===== src/rtl/cache_pkg.sv =====
// Shared constants and FSM state encoding for the cache controller slice.
package cache_pkg;
  localparam int ADDR_W  = 16;
  localparam int DATA_W  = 8;
  localparam int INDEX_W = 7;
  localparam int TAG_W   = ADDR_W - INDEX_W;

  typedef enum logic [2:0] {
    IDLE, LOOKUP, MEM_RD, FILL, WR_CACHE, MEM_WR, DONE
  } state_e;
endpackage


===== src/rtl/cache_stats.sv =====
// Saturating hit/miss counters; instantiated only when CACHE_CTRL_STATS_EN is defined.
module cache_stats (
  input  logic        clk,
  input  logic        rst,
  input  logic        hit_inc,
  input  logic        miss_inc,
  output logic [15:0] hit_cnt,
  output logic [15:0] miss_cnt
);
  logic [15:0] hit_cnt_q, hit_cnt_d;
  logic [15:0] miss_cnt_q, miss_cnt_d;

  function automatic logic [15:0] sat_inc(input logic [15:0] v, input logic inc);
    if (inc && (v != 16'hFFFF)) return v + 16'd1;
    return v;
  endfunction

  always_comb begin
    hit_cnt_d  = sat_inc(hit_cnt_q, hit_inc);
    miss_cnt_d = sat_inc(miss_cnt_q, miss_inc);
  end

  always_ff @(posedge clk) begin
    if (rst) begin
      hit_cnt_q  <= '0;
      miss_cnt_q <= '0;
    end else begin
      hit_cnt_q  <= hit_cnt_d;
      miss_cnt_q <= miss_cnt_d;
    end
  end

  assign hit_cnt  = hit_cnt_q;
  assign miss_cnt = miss_cnt_q;
endmodule


===== src/rtl/cache_ctrl.sv =====
// Direct-mapped cache controller: read-miss fill, write-through/write-allocate.
// Optional hit/miss counters are enabled by defining CACHE_CTRL_STATS_EN.
module cache_ctrl
  import cache_pkg::*;
(
  input  logic              clk_1,
  input  logic              rst,
  input  logic              cpu_req,
  input  logic              cpu_we,
  input  logic [ADDR_W-1:0] cpu_addr,
  input  logic [DATA_W-1:0] cpu_wdata,
  output logic [DATA_W-1:0] cpu_rdata,
  output logic              cpu_ready,
  output logic              c_w_en,
  output logic [ADDR_W-1:0] c_addr,
  output logic [DATA_W-1:0] c_wdata,
  input  logic [DATA_W-1:0] c_rdata,
  input  logic              c_hit,
  output logic              mem_req,
  output logic              mem_we,
  output logic [ADDR_W-1:0] mem_addr,
  output logic [DATA_W-1:0] mem_wdata,
  input  logic [DATA_W-1:0] mem_rdata,
  input  logic              mem_ack
`ifdef CACHE_CTRL_STATS_EN
  ,
  output logic [15:0]       hit_cnt,
  output logic [15:0]       miss_cnt
`endif
);
  state_e            state_q, state_d;
  logic [ADDR_W-1:0] addr_q, addr_d;
  logic [DATA_W-1:0] wdata_q, wdata_d;
  logic [DATA_W-1:0] cpu_rdata_q, cpu_rdata_d;
  logic              cpu_ready_q, cpu_ready_d;
  logic              c_w_en_q, c_w_en_d;
  logic [ADDR_W-1:0] c_addr_q, c_addr_d;
  logic [DATA_W-1:0] c_wdata_q, c_wdata_d;
  logic              mem_req_q, mem_req_d;
  logic              mem_we_q, mem_we_d;
  logic [ADDR_W-1:0] mem_addr_q, mem_addr_d;
  logic [DATA_W-1:0] mem_wdata_q, mem_wdata_d;

  // Outputs are computed for the state being entered, so they are valid throughout it.
  always_comb begin
    state_d     = state_q;
    addr_d      = addr_q;
    wdata_d     = wdata_q;
    cpu_rdata_d = cpu_rdata_q;
    c_addr_d    = c_addr_q;
    c_wdata_d   = c_wdata_q;
    mem_addr_d  = mem_addr_q;
    mem_wdata_d = mem_wdata_q;
    cpu_ready_d = 1'b0;
    c_w_en_d    = 1'b0;
    mem_req_d   = 1'b0;
    mem_we_d    = 1'b0;
    case (state_q)
      IDLE: if (cpu_req) begin
        addr_d   = cpu_addr;
        wdata_d  = cpu_wdata;
        c_addr_d = cpu_addr;
        if (cpu_we) begin
          state_d   = WR_CACHE;
          c_w_en_d  = 1'b1;
          c_wdata_d = cpu_wdata;
        end else begin
          state_d = LOOKUP;
        end
      end
      LOOKUP: if (c_hit == 1'b1) begin
        cpu_rdata_d = c_rdata;
        cpu_ready_d = 1'b1;
        state_d     = DONE;
      end else begin
        mem_req_d  = 1'b1;
        mem_addr_d = addr_q;
        state_d    = MEM_RD;
      end
      MEM_RD: begin
        mem_req_d = 1'b1;
        if (mem_ack) begin
          mem_req_d   = 1'b0;
          cpu_rdata_d = mem_rdata;
          c_wdata_d   = mem_rdata;
          c_addr_d    = addr_q;
          c_w_en_d    = 1'b1;
          state_d     = FILL;
        end
      end
      FILL: begin
        cpu_ready_d = 1'b1;
        state_d     = DONE;
      end
      WR_CACHE: begin
        mem_req_d   = 1'b1;
        mem_we_d    = 1'b1;
        mem_addr_d  = addr_q;
        mem_wdata_d = wdata_q;
        state_d     = MEM_WR;
      end
      MEM_WR: begin
        mem_req_d = 1'b1;
        mem_we_d  = 1'b1;
        if (mem_ack) begin
          mem_req_d   = 1'b0;
          mem_we_d    = 1'b0;
          cpu_ready_d = 1'b1;
          state_d     = DONE;
        end
      end
      DONE:    state_d = IDLE;
      default: state_d = IDLE;
    endcase
  end

  always_ff @(posedge clk_1) begin
    if (rst) begin
      state_q     <= IDLE;
      cpu_rdata_q <= '0;
      cpu_ready_q <= 1'b0;
      c_w_en_q    <= 1'b0;
      c_addr_q    <= '0;
      c_wdata_q   <= '0;
      mem_req_q   <= 1'b0;
      mem_we_q    <= 1'b0;
      mem_addr_q  <= '0;
      mem_wdata_q <= '0;
    end else begin
      state_q     <= state_d;
      cpu_rdata_q <= cpu_rdata_d;
      cpu_ready_q <= cpu_ready_d;
      c_w_en_q    <= c_w_en_d;
      c_addr_q    <= c_addr_d;
      c_wdata_q   <= c_wdata_d;
      mem_req_q   <= mem_req_d;
      mem_we_q    <= mem_we_d;
      mem_addr_q  <= mem_addr_d;
      mem_wdata_q <= mem_wdata_d;
    end
  end

  // Request payload registers carry no control meaning and need no reset.
  always_ff @(posedge clk_1) begin
    addr_q  <= addr_d;
    wdata_q <= wdata_d;
  end

  assign cpu_rdata = cpu_rdata_q;
  assign cpu_ready = cpu_ready_q;
  assign c_w_en    = c_w_en_q;
  assign c_addr    = c_addr_q;
  assign c_wdata   = c_wdata_q;
  assign mem_req   = mem_req_q;
  assign mem_we    = mem_we_q;
  assign mem_addr  = mem_addr_q;
  assign mem_wdata = mem_wdata_q;

`ifdef CACHE_CTRL_STATS_EN
  logic lookup_hit, lookup_miss;
  assign lookup_hit  = (state_q == LOOKUP) && (c_hit == 1'b1);
  assign lookup_miss = (state_q == LOOKUP) && !(c_hit == 1'b1);

  cache_stats u_stats (
    .clk      (clk_1),
    .rst      (rst),
    .hit_inc  (lookup_hit),
    .miss_inc (lookup_miss),
    .hit_cnt  (hit_cnt),
    .miss_cnt (miss_cnt)
  );
`endif
endmodule


===== config.mk =====
export PLATFORM = asap7
export DESIGN_NAME = cache_ctrl
export DESIGN_NICKNAME = d
export VERILOG_FILES = /design/src/rtl/cache_pkg.sv /design/src/rtl/cache_stats.sv /design/src/rtl/cache_ctrl.sv
export SDC_FILE = /design/constraint.sdc
export NUM_CORES = 1
export LEC_CHECK = 0
export BUFFER_PORTS_ARGS = -buffer_cell BUFx2_ASAP7_75t_R
export CORE_UTILIZATION = 35
export CORNER = TC
export DETAILED_ROUTE_END_ITERATION = 8
export GPL_TIMING_DRIVEN = 1
export HOLD_SLACK_MARGIN = 5.0
export PLACE_DENSITY = 0.64
export SLEW_MARGIN = 10
export SYNTH_ARGS = -nofsm -noshare
export SYNTH_HDL_FRONTEND = slang
export SYNTH_SLANG_ARGS = --single-unit

===== constraint.sdc =====
# times in ps, capacitances in fF
create_clock -name clk_1 -period 540 [get_ports clk_1]
set_input_delay 27 -clock clk_1 [delete_from_list [all_inputs] [get_ports clk_1]]
set_output_delay 27 -clock clk_1 [all_outputs]
set_load 0.5 [all_outputs]

===== asap7_excerpts/config.mk =====
# Some lines of asap7/config.mk
# The design's config.mk overrides what is set with ?=.
export DONT_USE_CELLS          = *x1p*_ASAP7* *xp*_ASAP7*
export DONT_USE_CELLS          += SDF* ICG*
export PLACE_DENSITY ?= 0.60
export MIN_ROUTING_LAYER       ?= M2
export MIN_CLK_ROUTING_LAYER   ?= M4
export MAX_ROUTING_LAYER       ?= M7

===== asap7_excerpts/tech.lef =====
# Some lines of asap7/lef/asap7_tech_1x_201209.lef
LAYER M2
  TYPE ROUTING ;
  DIRECTION HORIZONTAL ;
  WIDTH 0.018 ;
  PITCH 0.045 0.036 ;
END M2
LAYER M3
  TYPE ROUTING ;
  DIRECTION VERTICAL ;
  PITCH 0.036 ;
  WIDTH 0.018 ;
END M3
LAYER M4
  TYPE ROUTING ;
  DIRECTION HORIZONTAL ;
  PITCH 0.048 ;
  WIDTH 0.024 ;
END M4
LAYER M5
  TYPE ROUTING ;
  DIRECTION VERTICAL ;
  PITCH 0.048 ;
  WIDTH 0.024 ;
END M5
LAYER M6
  TYPE ROUTING ;
  DIRECTION HORIZONTAL ;
  PITCH 0.064 ;
  WIDTH 0.032 ;
END M6
LAYER M7
  TYPE ROUTING ;
  DIRECTION VERTICAL ;
  PITCH 0.064 ;
  WIDTH 0.032 ;
  TYPE ROUTING ;
  DIRECTION VERTICAL ;
END M7
# Some lines of asap7/lef/asap7sc7p5t_28_R_1x_220121a.lef
SITE asap7sc7p5t
  CLASS CORE ;
  SIZE 0.054 BY 0.270 ;
END asap7sc7p5t

===== asap7_excerpts/setRC.tcl =====
# Some lines of asap7/setRC.tcl
# Resistance in kohm and capacitance in fF, per um of wire. Final timing uses extracted values instead.
set_layer_rc -layer M2 -resistance 4.62311E-02 -capacitance 1.84542E-01
set_layer_rc -layer M3 -resistance 3.63251E-02 -capacitance 1.53955E-01
set_layer_rc -layer M4 -resistance 2.03083E-02 -capacitance 1.89434E-01
set_layer_rc -layer M5 -resistance 1.93005E-02 -capacitance 1.71593E-01
set_layer_rc -layer M6 -resistance 1.18619E-02 -capacitance 1.76146E-01
set_layer_rc -layer M7 -resistance 1.25311E-02 -capacitance 1.47030E-01
set_wire_rc -signal -resistance 3.23151E-02 -capacitance 1.73323E-01
set_wire_rc -clock -resistance 5.13971E-02 -capacitance 1.44549E-01

===== asap7_excerpts/cells.lib =====
/* An excerpt, not the whole library; the values are those that the flow read. It holds, for a
   selection of cell families, the type with the most instances after synthesis of the first run. It
   also covers part of the worst setup path after layout of the first run. Some of that path's arcs
   have their delay table, in full. All files have the units and conditions of the first. Other
   cells, attributes and tables are omitted. */
/* asap7/lib/NLDM/asap7sc7p5t_AO_RVT_TT_nldm_211120.lib.gz */
library (asap7sc7p5t_AO_RVT_TT_nldm_211120) {
  delay_model : table_lookup;
  capacitive_load_unit (1,ff);
  leakage_power_unit : "1pW";
  time_unit : "1ps";
  voltage_unit : "1V";
  nom_temperature : 25;
  nom_voltage : 0.7;
  operating_conditions (PVT_0P7V_25C) {
    process : 1;
    temperature : 25;
    voltage : 0.7;
  }
  cell (AO21x1_ASAP7_75t_R) {
    area : 0.08748;
    leakage_power () {
      value : 121.333;
    }
    pin (Y) {
      direction : output;
      function : "(A1 * A2) + (B)";
    }
    pin (A1) {
      direction : input;
      capacitance : 0.556025;
      rise_capacitance : 0.556025;
      fall_capacitance : 0.547479;
    }
    pin (A2) {
      direction : input;
      capacitance : 0.57002;
      rise_capacitance : 0.57002;
      fall_capacitance : 0.56961;
    }
    pin (B) {
      direction : input;
      capacitance : 0.570737;
      rise_capacitance : 0.56451;
      fall_capacitance : 0.570737;
    }
  }
}
/* asap7/lib/NLDM/asap7sc7p5t_INVBUF_RVT_TT_nldm_220122.lib.gz */
library (asap7sc7p5t_INVBUF_RVT_TT_nldm_211120) {
  lu_table_template (delay_template_7x7_x1) {
    variable_1 : input_net_transition;
    variable_2 : total_output_net_capacitance;
  }
  cell (BUFx3_ASAP7_75t_R) {
    area : 0.08748;
    pin (Y) {
      direction : output;
      function : "A";
      timing () {
        related_pin : "A";
        timing_sense : positive_unate;
        timing_type : combinational;
        cell_rise (delay_template_7x7_x1) {
          index_1 ("5, 10, 20, 40, 80, 160, 320");
          index_2 ("1.44, 2.88, 5.76, 11.52, 23.04, 46.08, 92.16");
          values ( \
            "15.3359, 17.743, 21.9643, 29.8402, 45.2127, 75.7325, 136.685", \
            "17.108, 19.5031, 23.7218, 31.6066, 46.9681, 77.5072, 138.462", \
            "20.3993, 22.7706, 26.961, 34.7612, 50.1283, 80.6707, 141.619", \
            "25.6271, 28.069, 32.3295, 40.228, 55.5787, 85.9752, 146.954", \
            "32.6833, 35.2581, 39.5581, 47.4627, 62.842, 93.3083, 154.336", \
            "41.9449, 44.8229, 49.3642, 57.2867, 72.6131, 103.187, 164.469", \
            "53.6869, 56.99, 62.0785, 70.2437, 85.4655, 115.86, 176.886" \
          );
        }
      }
    }
    pin (A) {
      direction : input;
      capacitance : 0.62959;
      rise_capacitance : 0.62959;
      fall_capacitance : 0.629566;
    }
  }
  cell (INVx1_ASAP7_75t_R) {
    area : 0.04374;
    leakage_power () {
      value : 51.1588;
    }
    pin (Y) {
      direction : output;
      function : "!A";
    }
    pin (A) {
      direction : input;
      capacitance : 0.619928;
      rise_capacitance : 0.619928;
      fall_capacitance : 0.619647;
    }
  }
}
/* asap7/lib/NLDM/asap7sc7p5t_OA_RVT_TT_nldm_211120.lib.gz */
library (asap7sc7p5t_OA_RVT_TT_nldm_211120) {
  lu_table_template (delay_template_7x7_x1) {
    variable_1 : input_net_transition;
    variable_2 : total_output_net_capacitance;
  }
  cell (OA211x2_ASAP7_75t_R) {
    area : 0.11664;
    leakage_power () {
      value : 158.446;
    }
    pin (Y) {
      direction : output;
      function : "(A1 * B * C) + (A2 * B * C)";
      timing () {
        related_pin : "A2";
        timing_sense : positive_unate;
        timing_type : combinational;
        cell_rise (delay_template_7x7_x1) {
          index_1 ("5, 10, 20, 40, 80, 160, 320");
          index_2 ("1.44, 2.88, 5.76, 11.52, 23.04, 46.08, 92.16");
          values ( \
            "25.6202, 29.7488, 36.6536, 48.8495, 71.9812, 117.597, 208.579", \
            "26.9436, 31.0814, 37.9788, 50.1807, 73.312, 118.939, 209.918", \
            "29.9906, 34.1595, 41.0495, 53.2659, 76.3967, 122.02, 213", \
            "35.6082, 39.7212, 46.6285, 58.8418, 81.9002, 127.527, 218.516", \
            "43.3734, 47.622, 54.6366, 67.0652, 90.2958, 135.911, 226.918", \
            "53.8112, 58.2052, 65.3006, 77.6609, 101.165, 146.851, 237.911", \
            "66.3498, 71.3217, 78.7288, 91.3359, 114.407, 160.049, 251.19" \
          );
        }
      }
    }
    pin (A1) {
      direction : input;
      capacitance : 0.488092;
      rise_capacitance : 0.483123;
      fall_capacitance : 0.488092;
    }
    pin (A2) {
      direction : input;
      capacitance : 0.516908;
      rise_capacitance : 0.516651;
      fall_capacitance : 0.516908;
    }
    pin (B) {
      direction : input;
      capacitance : 0.393812;
      rise_capacitance : 0.393812;
      fall_capacitance : 0.387549;
    }
    pin (C) {
      direction : input;
      capacitance : 0.404454;
      rise_capacitance : 0.404454;
      fall_capacitance : 0.395856;
    }
  }
}
/* asap7/lib/NLDM/asap7sc7p5t_SEQ_RVT_TT_nldm_220123.lib */
library (asap7sc7p5t_SEQ_RVT_TT_nldm_220123) {
  cell (DFFHQNx1_ASAP7_75t_R) {
    area : 0.2916;
    leakage_power () {
      value : 229.737;
    }
    pin (QN) {
      direction : output;
      function : "IQN";
    }
    pin (CLK) {
      direction : input;
      capacitance : 0.474736;
      rise_capacitance : 0.474467;
      fall_capacitance : 0.474736;
    }
    pin (D) {
      direction : input;
      capacitance : 0.558822;
      rise_capacitance : 0.558822;
      fall_capacitance : 0.555706;
    }
    ff (IQN,IQNN) {
      clocked_on : "CLK";
      next_state : "!D";
    }
  }
}
/* asap7/lib/NLDM/asap7sc7p5t_SIMPLE_RVT_TT_nldm_211120.lib.gz */
library (asap7sc7p5t_SIMPLE_RVT_TT_nldm_211120) {
  lu_table_template (delay_template_7x7_x1) {
    variable_1 : input_net_transition;
    variable_2 : total_output_net_capacitance;
  }
  cell (NAND2x1_ASAP7_75t_R) {
    area : 0.08748;
    pin (Y) {
      direction : output;
      function : "(!A) + (!B)";
      timing () {
        related_pin : "A";
        timing_sense : negative_unate;
        timing_type : combinational;
        cell_rise (delay_template_7x7_x1) {
          index_1 ("5, 10, 20, 40, 80, 160, 320");
          index_2 ("0.72, 1.44, 2.88, 5.76, 11.52, 23.04, 46.08");
          values ( \
            "10.3771, 13.3413, 19.1228, 30.5845, 53.379, 98.8811, 189.833", \
            "12.0925, 15.154, 20.9162, 32.3863, 55.2153, 100.62, 191.583", \
            "15.7507, 18.7545, 24.5881, 36.0576, 58.8838, 104.254, 195.214", \
            "21.3315, 25.3203, 32.1452, 43.7216, 66.2966, 111.945, 202.613", \
            "29.1912, 34.8475, 43.9521, 58.3469, 81.6269, 126.7, 217.199", \
            "40.4332, 48.1528, 60.5689, 80.4883, 110.823, 157.212, 247.532", \
            "57.4361, 67.6185, 84.5849, 111.54, 153.242, 214.379, 309.309" \
          );
        }
      }
    }
    pin (A) {
      direction : input;
      capacitance : 0.990183;
      rise_capacitance : 0.990183;
      fall_capacitance : 0.953971;
    }
    pin (B) {
      direction : input;
      capacitance : 0.990331;
      rise_capacitance : 0.988843;
      fall_capacitance : 0.990331;
    }
  }
  cell (NOR2x1_ASAP7_75t_R) {
    area : 0.08748;
    leakage_power () {
      value : 82.0628;
    }
    pin (Y) {
      direction : output;
      function : "(!A * !B)";
    }
    pin (A) {
      direction : input;
      capacitance : 1.00136;
      rise_capacitance : 0.963743;
      fall_capacitance : 1.00136;
    }
    pin (B) {
      direction : input;
      capacitance : 1.01718;
      rise_capacitance : 1.01718;
      fall_capacitance : 1.01471;
    }
  }
}

Use of the excerpt's cells after synthesis of the first run
{"cell_type": "DFFHQNx1", "count": 87, "area_um2": 25.369}
{"cell_type": "INVx1", "count": 65, "area_um2": 2.843}
{"cell_type": "AO21x1", "count": 43, "area_um2": 3.762}
{"cell_type": "OA211x2", "count": 37, "area_um2": 4.316}
{"cell_type": "NOR2x1", "count": 29, "area_um2": 2.537}
{"cell_type": "NAND2x1", "count": 27, "area_um2": 2.362}
{"cell_type": "BUFx3", "count": 13, "area_um2": 1.137}
{"cell_type": "other types (18)", "count": 131, "area_um2": 16.709}
{"cell_type": "total", "count": 432, "area_um2": 59.034}

Cell delays on the worst setup path of the routed design of the first run
With extracted wires. A load is pins plus wire; the timer also models wire resistance, so a delay can differ from the table's value at that load.
{"block": "layout_launch", "kind": "flip-flop to flip-flop", "launch_clock_arrival_ps": 62.5}
{"cell_type": "DFFHQNx1", "arc": "CLK->QN", "edge_in_out": "rise->rise", "input_wire_delay_ps": 0.0, "input_slew_ps": 23.8, "fanout": 2, "load_cap_fF": 1.81, "cell_delay_ps": 59.8}
{"cell_type": "BUFx3", "arc": "A->Y", "edge_in_out": "rise->rise", "input_wire_delay_ps": 0.1, "input_slew_ps": 28.1, "fanout": 30, "load_cap_fF": 21.05, "cell_delay_ps": 45.6}
{"cell_type": "INVx1", "arc": "A->Y", "edge_in_out": "rise->fall", "input_wire_delay_ps": 1.9, "input_slew_ps": 72.6, "fanout": 16, "load_cap_fF": 11.60, "cell_delay_ps": 65.1}
{"cell_type": "NAND2x1", "arc": "A->Y", "edge_in_out": "fall->rise", "input_wire_delay_ps": 1.2, "input_slew_ps": 91.6, "fanout": 17, "load_cap_fF": 11.86, "cell_delay_ps": 86.7}
{"cell_type": "BUFx6f", "arc": "A->Y", "edge_in_out": "rise->rise", "input_wire_delay_ps": 0.8, "input_slew_ps": 123.2, "fanout": 31, "load_cap_fF": 29.75, "cell_delay_ps": 51.5}
{"cell_type": "OA211x2", "arc": "A2->Y", "edge_in_out": "rise->rise", "input_wire_delay_ps": 10.0, "input_slew_ps": 62.0, "fanout": 1, "load_cap_fF": 0.91, "cell_delay_ps": 38.3}
{"cell_type": "AOI211x1", "arc": "B->Y", "edge_in_out": "rise->fall", "input_wire_delay_ps": 0.1, "input_slew_ps": 13.1, "fanout": 1, "load_cap_fF": 0.72, "cell_delay_ps": 10.9}
{"block": "layout_path_end", "t_arrival_ps": 434.5, "t_required_ps": 596.8, "setup_slack_ps": 162.3}

==> results.md, run 1 <==
- The clock slew seen by the registers of the worst setup and hold paths is about 25 ps.
- By area the synthesized netlist is led by DFFHQNx1 (43%), OA211x2 (7.3%), AO21x1 (6.4%).
- The register area is 25.4 um^2.
- The wire length of the first global-routing pass is between 2000 and 2500 um.
- The data arrival time of the critical path is between 400 and 500 ps.
- Of the cells placed in the final design, the portion with a size suffix greater than 1 is 0.453.
- The number of synthesis warnings is 1.
- The via count of the first global-routing pass came to slightly above 4k.
- In this run the mean area of a mapped cell was ~0.14 um^2.
- The setup slack after layout is about 160 ps.
- The antenna violation net count after detailed routing is 0.
- The slew at the pin closest to its max-slew limit is 218 ps.
- The depth of the worst hold-timing path is 4.
- Global routing finished with a remaining overflow of 0.
- The total CTS buffers is 9.
- After the first detailed-routing iteration, the DRC count stood at 160.
- After detailed routing, the number of vias per cell comes to roughly 6.6.
- The timing-limited maximum frequency is around 2600 MHz.
- The count of max-cap constraint violations is 0.
- In this run, post-CTS repair resized a total of 0 instances.
- After detailed routing, the number of remaining DRC violations is 0.
- The clock passes through at most 2 buffers.
- After the last flow step, the layout net total stands at 617.
- ~110 I/O pins were placed.
- After floorplanning, the core was sized to cover ~160 um^2.
- The slowest stage of the critical path belongs to the cell NAND2x1.
- The site row count is 47.
- The flow ran to the end, and the final reports show no timing, DRC or antenna violations.
- The cell type contributing the most total cell area after synthesis is DFFHQNx1.
- The gate family responsible for the most delay along the worst path is buffers and inverters.
- The number of storage elements in the synthesis netlist is between 80 and 90.
- The count of buffers from port buffering is around 110.
- The average wire length per cell after detail routing is between 1.5 and 2 um.
- The cell area that synthesis handed to floorplanning was 59.0 um^2.
- Subtracting the final worst setup slack from the clock period gives between 300 and 400 ps.
- The share of synthesized area in the top cell type comes to 0.430.
- Along the worst path, the maximum fanout reaches 31.
- The max-slew violation total from the final report is 0.
- The quantity of hold-fixing buffers added after cts is 50.
- Clock tree synthesis found a total of 87 sinks.
- The portion of the post-synthesis area used by sequential elements is 0.430.
- The type of the tightest min-delay check is in -> reg.
- Setup repair after global routing left no endpoint under its margin.
- The die area is around 220 um^2.
- The startpoint type of the worst setup path is a flip-flop.
- The critical path is of the reg -> reg type.
- The first detailed-routing pass ran for 3 iterations.
- The number of cells on the critical path is 6.
- The distinct cell type count of the synthesized netlist is 25.
- For this run, the slowest stage of the critical path takes a little under 90 ps.
- Summing all multi-input logic gate instances after layout gives roughly 28 um^2.
- The setup TNS is 0 ps.
- Setup violations remaining at the end of the flow were counted as 0.
- The cell chosen for the clock root is BUFx4.
- The repair_antennas step left the layout with diodes totalling 0.
- Detailed placement ended at an HPWL of approximately 890 um.
- The worst setup slack after placement is 173 ps.
- The TritonCTS clock tree is done.
- The endpoint required time on the critical path is roughly 600 ps.
- For this configuration, the core starts out at a cell density of 0.359.
- The worst register-to-register path has a depth of 6.
- Clock latency on the worst-skew pair, taken at its later pin, is ~65 ps.
- The post-route clock skew is 4.78 ps.
- The critical path buffer and inverter count is 3.
- The worst-case IR drop observed on VDD is roughly 0.0020 V.
- The number of hold violations in the final report is 0.
- The power per standard cell area is 9480 nW/um^2.
- The largest net degree at the start of global routing is 36.
- The congestion estimate from routability-driven global placement came to between 0.5 and 0.6.
- The endpoint kind of the worst setup timing path is a flip-flop.
- Synthesis produced a netlist whose cell count is between 400 and 500.
- The die span in y is 15.0 um.
- The all-layer global routing usage is 0.0713.
- The total via count after detailed routing is 4407.
- Summed over all layers, the routed wires come to 1300 um.
- The net count of the mapped netlist is ~480.
- The normalized max-slew margin is 0.320.
- The relative area change from synthesis to final layout is 22.0%.
- The number of setup buffers added after CTS is 0.
- Walking the worst path, the cells encountered are BUFx3 > INVx1 > NAND2x1 > BUFx6f > OA211x2 > AOI211x1.
- The count of H-tree levels built during CTS is 3.
- The static power due to leakage is around 0.060 uW.
- The fraction of the cycle the final worst path needs is 0.699.
- The floorplan step set the die width to 15.0 um.
- The number of inserted filler cells in the final layout is 771.
-- flip-flops by register name, indices dropped and copies added, names as in the netlist, 3 cells and up --
| register | count |
|---|---|
| addr_q | 16 |
| c_addr | 16 |
| c_wdata | 8 |
| cpu_rdata | 8 |
| mem_addr | 16 |
| mem_wdata | 8 |
| state_q | 3 |
| wdata_q | 8 |
-- final timing paths --
path	slack (ps)	start	to
setup / recovery	162	state_q[1]$_SDFFE_PP0P_	c_addr[14]$_SDFFE_PP0P_
setup reg to reg	162	state_q[1]$_SDFFE_PP0P_	c_addr[14]$_SDFFE_PP0P_
hold / removal	9	cpu_addr[7]	c_addr[7]$_SDFFE_PP0P_
hold reg to reg	58	mem_addr[12]$_SDFFE_PP0P_	mem_addr[12]$_SDFFE_PP0P_
-- layout by cell type (no fill, tap or decap) --
master    instances
BUFx2           162
DFFHQNx1         87
INVx1            65
AO21x1           43
OA211x2          37
NOR2x1           29
NAND2x1          27
AOI211x1         19
OA21x2           19
AOI221x1         15
AND3x1           13
OR3x1             9
OR2x2             9
BUFx4             9
OA221x2           8
AND2x2            5
OAI21x1           4
AND2x4            2
INVx3             2
BUFx3             2
AND3x2            1
AND4x1            1
NOR2x2            1
OR4x1             1
AO221x1           1
BUFx4f            1
INVx5             1
BUFx6f            1
-- kinds of logic (layout without fill, tap and decap cells) --
group / count (synthesis) / after routing / share of synthesized area
and+or+nand+nor: 98 / 98 / 0.149
buffers and inverters: 101 / 243 / 0.102
AOI/OAI and AO/OA: 146 / 146 / 0.320
DFF: 87 / 87 / 0.430
-- worst register-to-register path, stage by stage (launching register included) --
cell and delay (ps):
DFFHQNx1 60, BUFx3 46, INVx1 67, NAND2x1 88, BUFx6f 52, OA211x2 48
AOI211x1 11
-- through the flow --
step                hold slack [ps]  total power [uW]   util  cell area [um^2]  cells
floorplan                      35.2               536      -              59.0    432
global placement               54.4               582  0.405              66.6    598
detailed placement             54.6               584  0.405              66.6    598
CTS                            5.78               686  0.435              71.6    662
global route                   5.35               709  0.438              72.0    668
finish                         9.05               683  0.438              72.0    668
-- final cells by class --
type | count | share of cell area
multi-input cells | 244 | 0.384
clock buffers | 11 | 0.0154
flip-flops and latches | 87 | 0.352
repair buffers | 164 | 0.167
clock inverters | 3 | 0.00344
inverters | 65 | 0.0395
well taps | 94 | 0.0380
-- cells in the mapped netlist --
cell / n
OR4x1: 1
OA211x2: 37
BUFx6f: 4
OR2x2: 9
AO21x1: 43
DFFHQNx1: 87
INVx1: 65
AOI221x1: 15
OR3x1: 9
NOR2x2: 1
BUFx3: 13
AND2x2: 5
AND4x1: 1
AOI211x1: 19
AND3x2: 1
BUFx2: 18
AO221x1: 1
OA221x2: 8
BUFx4f: 1
OA21x2: 19
NAND2x1: 27
OAI21x1: 4
AND2x4: 2
NOR2x1: 29
AND3x1: 13
-- power by group --
group | leakage [uW] | internal (uW) | switching (uW)
Clock | 0.00156 | 38.0 | 63.9
Combinational | 0.0386 | 131 | 120
Sequential | 0.0196 | 289 | 40.8
Total | 0.0598 | 458 | 225
-- metal layers --
layer  up-vias  global-route usage  routed length (um)
M4          50              0.0246                 137
M2        2308               0.173                 547
M7           -                   0                   0
M6           0                   0                   0
M5           0              0.0293                  54
M1        1751                   -                   -
M3         298               0.124                 563
(Power assumes the default switching activity.)
==> inputs of run 2 (changes only) <==
--- a/config.mk
+++ b/config.mk
@@ -5,13 +5,14 @@
 export SDC_FILE = /design/constraint.sdc
 export NUM_CORES = 1
 export LEC_CHECK = 0
+export ABC_AREA = 1
 export BUFFER_PORTS_ARGS = -buffer_cell BUFx2_ASAP7_75t_R
 export CORE_UTILIZATION = 35
 export CORNER = TC
 export DETAILED_ROUTE_END_ITERATION = 8
 export GPL_TIMING_DRIVEN = 1
 export HOLD_SLACK_MARGIN = 5.0
-export PLACE_DENSITY = 0.64
+export PLACE_DENSITY = 0.66
 export SLEW_MARGIN = 10
 export SYNTH_ARGS = -nofsm -noshare
 export SYNTH_HDL_FRONTEND = slang
==> constraint.sdc (replaced) <==
# times in ps, capacitances in fF
create_clock -name clk_1 -period 305 [get_ports clk_1]
set_input_delay 15.25 -clock clk_1 [delete_from_list [all_inputs] [get_ports clk_1]]
set_output_delay 15.25 -clock clk_1 [all_outputs]
set_load 0.5 [all_outputs]
==> results.md, run 2 <==
- The site row count is 49 (+4.3%).
- The distinct cell type count of the synthesized netlist is 26 (+4.0%).
- The maximum fanout encountered on the critical timing path is 17 (-45%).
- The capturing instance or port of the critical path is c_wdata[1]$_SDFFE_PP0P_.
- Among all flip-flop cells after synthesis, the most frequent one is DFFHQNx1.
- The first-pass iteration count of the detailed router came to 3 (unchanged).
- The number of hold violations in the final report was 0 (unchanged).
- The count of max-cap constraint violations was 0 (unchanged).
- The worst hold slack is 7.23 ps (-1.82 ps).
- Clock tree synthesis selected as its root buffer the cell BUFx4.
- TritonCTS built the clock tree.
- The clock slew seen by the registers of the worst setup and hold paths is 27 ps (+2 ps).
- The switching share of power was 0.383 (+0.0537).
- The timing-limited maximum frequency is 3440 MHz (+30%).
- The worst setup path is launched from a flip-flop.
- The post-detailed-route DRC marker count is 0 (unchanged).
- Walking the worst path, the cells encountered are NAND2x1 > OR3x1 > OAI21x1 > BUFx3 > OAI21x1 > BUFx2 > NOR2x1.
- The data arrival time of the critical path came to 344 ps (-90 ps).
- The endpoint identified for the worst register-to-register timing path is c_wdata[1]$_SDFFE_PP0P_.
- The starting density of the core is 0.356 (-0.00330).
- The fraction of the cycle the final worst path needs is 0.952 (+0.253).
- The final net count is 752 (+22%).
- The total wire length after detailed routing was 1320 um (+1.0%).
- The combinational share of power is 0.484 (+0.117).
- The clock period minus worst slack is 290 ps (-87.3 ps).
- The post-route clock skew is 4.21 ps (-0.571 ps).
- The sink count of the clock tree was 87 (unchanged).
- The fraction of final layout cells sized beyond drive strength 1 is 0.396 (-0.0572).
- The number of antenna cells inserted is 0 (unchanged).
- The die span in y is 15.4 um (+2.5%).
- The source of the worst register-to-register timing path is state_q[0]$_SDFFE_PP0P_.
- The power per standard cell area is 22100 nW/um^2 (+130%).
- Yosys attributes the largest share of cell area to DFFHQNx1 (41%), NOR2x1 (12%), OAI21x1 (11%).
- The slowest stage of the critical path is the DFFHQNx1 cell.
- The launch point of the worst path is state_q[0]$_SDFFE_PP0P_.
- The sum of M4 wire segment lengths after detailed routing came to 154 um (+12%).
- The post-CTS setup-driven buffer insertion count came to 0 (unchanged).
- The portion of the post-synthesis area used by sequential elements was 0.406 (-0.0239).
- The switching power is 687 uW (+200%).
- The setup slack after layout is 14.6 ps (-148 ps).
- The most common cell after layout, fill and taps aside is BUFx2.
- The area inside the core boundary is 176 um^2 (+6.9%).
- The async set or reset register ratio after synthesis is 0 (unchanged).
- The worst reg2reg path depth was 7 (+1).
- The fraction of power consumed by the clock network is 0.108 (-0.041).
- The wire length of the first global-routing pass was 2140 um (+4.7%).
- The most common cell in the synthesized netlist is NOR2x1.
- The clock tree buffer depth came to 2 (unchanged).
- The largest net degree at the start of global routing is 33 (-8.3%).
- The slew at the pin closest to its max-slew limit was 107 ps (-111 ps).
- The global placer's final weighted congestion is 0.544 (-6.4%).
- The endpoint required time on the critical path is 359 ps (-238 ps).
- The average size of a mapped cell is 0.127 um^2 (-7.4%).
- The detail-routed via count per cell is 5.85 (-11%).
- The HPWL after detailed placement is 941 um (+5.6%).
- STA classifies the critical path endpoint as a flip-flop.
- The M2 layer wirelength in the final routing is 495 um (-9.5%).
- In this design, the critical path's most frequently occurring cell is OAI21x1.
- The number of synthesis warnings is 1 (unchanged).
- The chip width was 15.4 um (+2.5%).
- The critical path in this run is classified as reg -> reg.
- The gate count of the mapped netlist is 494 (+14%).
- The detailed router's first-iteration violation count is 108 (-33%).
- In this run the top signal layer used is M5.
- The number of storage elements in the synthesis netlist is 87 (unchanged).
- The internal cell power is 1100 uW (+140%).
- The longest individual stage delay on the worst path is 88 ps (about the same).
- The sequential cell fraction of total power was 0.408 (-0.075).
- The type of the tightest min-delay check is in -> reg.
- The antenna violation net count after detailed routing is 0 (unchanged).
- The static power due to leakage is 0.0665 uW (+11%).
- The total via count after detailed routing is 4728 (+7.3%).
- The reg2reg setup slack is 15 ps (-148 ps).
- The count of buffers from port buffering came to 105 (unchanged).
- The worst setup slack after placement is 22.2 ps (-151 ps).
- The setup TNS is 0 ps (unchanged).
- The wire length on M3 is 636 um (+13%).
- The number of setup violations in the final report is 0 (unchanged).
- The run finished with clean final reports.
- The share of Yosys cell area claimed by the top area cell type came to 0.406 (-0.0239).
- The number of ports placed on the die boundary was 106 (unchanged).
- The all-layer global routing usage is 0.0712 (-0.000156).
- The via count of the first global-routing pass was 4662 (+13%).
- The average wire length per cell after detail routing is 1.63 um (-17%).
- The total global routing overflow is 0 (unchanged).
- The largest voltage drop on the vdd net was 0.00594 V (+200%).
- The count of H-tree levels built during CTS is 3 (unchanged).
- The max-slew violation total from the final report came to 0 (unchanged).
- The synthesized cell area came to 62.5 um^2 (+5.9%).
- The area growth from synthesis to layout is 29.8%.
- The net count of the mapped netlist is 540 (+13%).
- The cell type contributing the most total cell area after synthesis is DFFHQNx1.
- The die area was 236 um^2 (+5.1%).
- In the layout the commonest cells are BUFx2 (219), NOR2x1 (89), DFFHQNx1 (86).
- The normalized max-slew margin is 0.666 (+0.346).
- The total CTS buffers is 9 (unchanged).
- By count the netlist is led by NOR2x1 (89), DFFHQNx1 (87), INVx1 (74), AO21x1 (59), OAI21x1 (57).
- Setup repair after global routing left no endpoint under its margin.
- The clock latency on the worst-skew pair is 65 ps (about the same).
## run 2: cell types whose count changed in the layout (fill, tap and decap cells not counted), moves of 13 or more
cell      before  now
AO21x1        43   59
AOI21x1        0   29
BUFx2        162  219
OAI21x1        4   57
AND3x1        13    0
AOI221x1      15    0
NOR2x1        29   89
OA211x2       37    9
AOI211x1      19    0
OA21x2        19    1
## run 2: critical path, delay by kind of cell (launching register included)
family	cells	cell delay, ps
flip-flops	1	88
AO/OA/AOI/OAI	2	26
buffers and inverters	2	64
AND/OR/NAND/NOR	3	96
## run 2: timing repair
action,in CTS,in global routing
hold buffers,106,8
gates resized for setup,0,1
hold endpoints to repair,61,8
endpoints found under the setup margin,0,6
## run 2: layout make-up
cell class                 count  area [um^2]
inverter                      77         3.48
multi-input combinational    299         30.5
tap                           98         2.86
fill                         880         94.6
sequential                    87         25.4
clock inverter                 5        0.394
timing repair buffer         232         17.3
clock buffer                  10         1.12
## run 2: logic make-up (layout without fill, tap and decap cells)
logic type | Yosys count | after routing | synth area share
compound gates | 157 | 157 | 0.266
simple gates | 142 | 142 | 0.223
buf+inv | 108 | 324 | 0.105
flops | 87 | 87 | 0.406
## run 2: worst min-delay path by stage
stage	cells after the start	slack, ps	to	start
6_report	5	7	c_addr[9]$_SDFFE_PP0P_	cpu_addr[9]
5_1_grt	5	5	c_addr[9]$_SDFFE_PP0P_	cpu_addr[9]
4_1_cts	5	5	c_addr[3]$_SDFFE_PP0P_	cpu_addr[3]
3_5_place_dp	2	42	addr_q[1]$_DFFE_PP_	cpu_addr[1]
3_3_place_gp	2	42	addr_q[0]$_DFFE_PP_	cpu_addr[0]
2_1_floorplan	1	23	addr_q[15]$_DFFE_PP_	cpu_addr[15]
## run 2: power groups by stage
stage	Sequential, uW	Combinational (uW)	Clock, uW
global placement	749	779	0
floorplan	730	648	0
CTS	732	871	196
global route	742	920	206
finish	731	867	193
detailed placement	750	788	0
## run 2: metrics by stage
stage / util / power, uW / std cells / cell area [um^2]
floorplan: - / 1380 / 494 / 62.5
global placement: 0.406 / 1530 / 679 / 71.3
detailed placement: 0.406 / 1540 / 679 / 71.3
CTS: 0.458 / 1800 / 800 / 80.5
global route: 0.462 / 1870 / 808 / 81.1
finish: 0.462 / 1790 / 808 / 81.1
## run 2: layer usage
| layer | vias up | GRT usage |
|---|---|---|
| M5 | 0 | 0.0165 |
| M2 | 2449 | 0.153 |
| M4 | 44 | 0.0342 |
| M3 | 252 | 0.143 |
| M1 | 1983 | - |
| M6 | 0 | 0 |
| M7 | - | 0 |
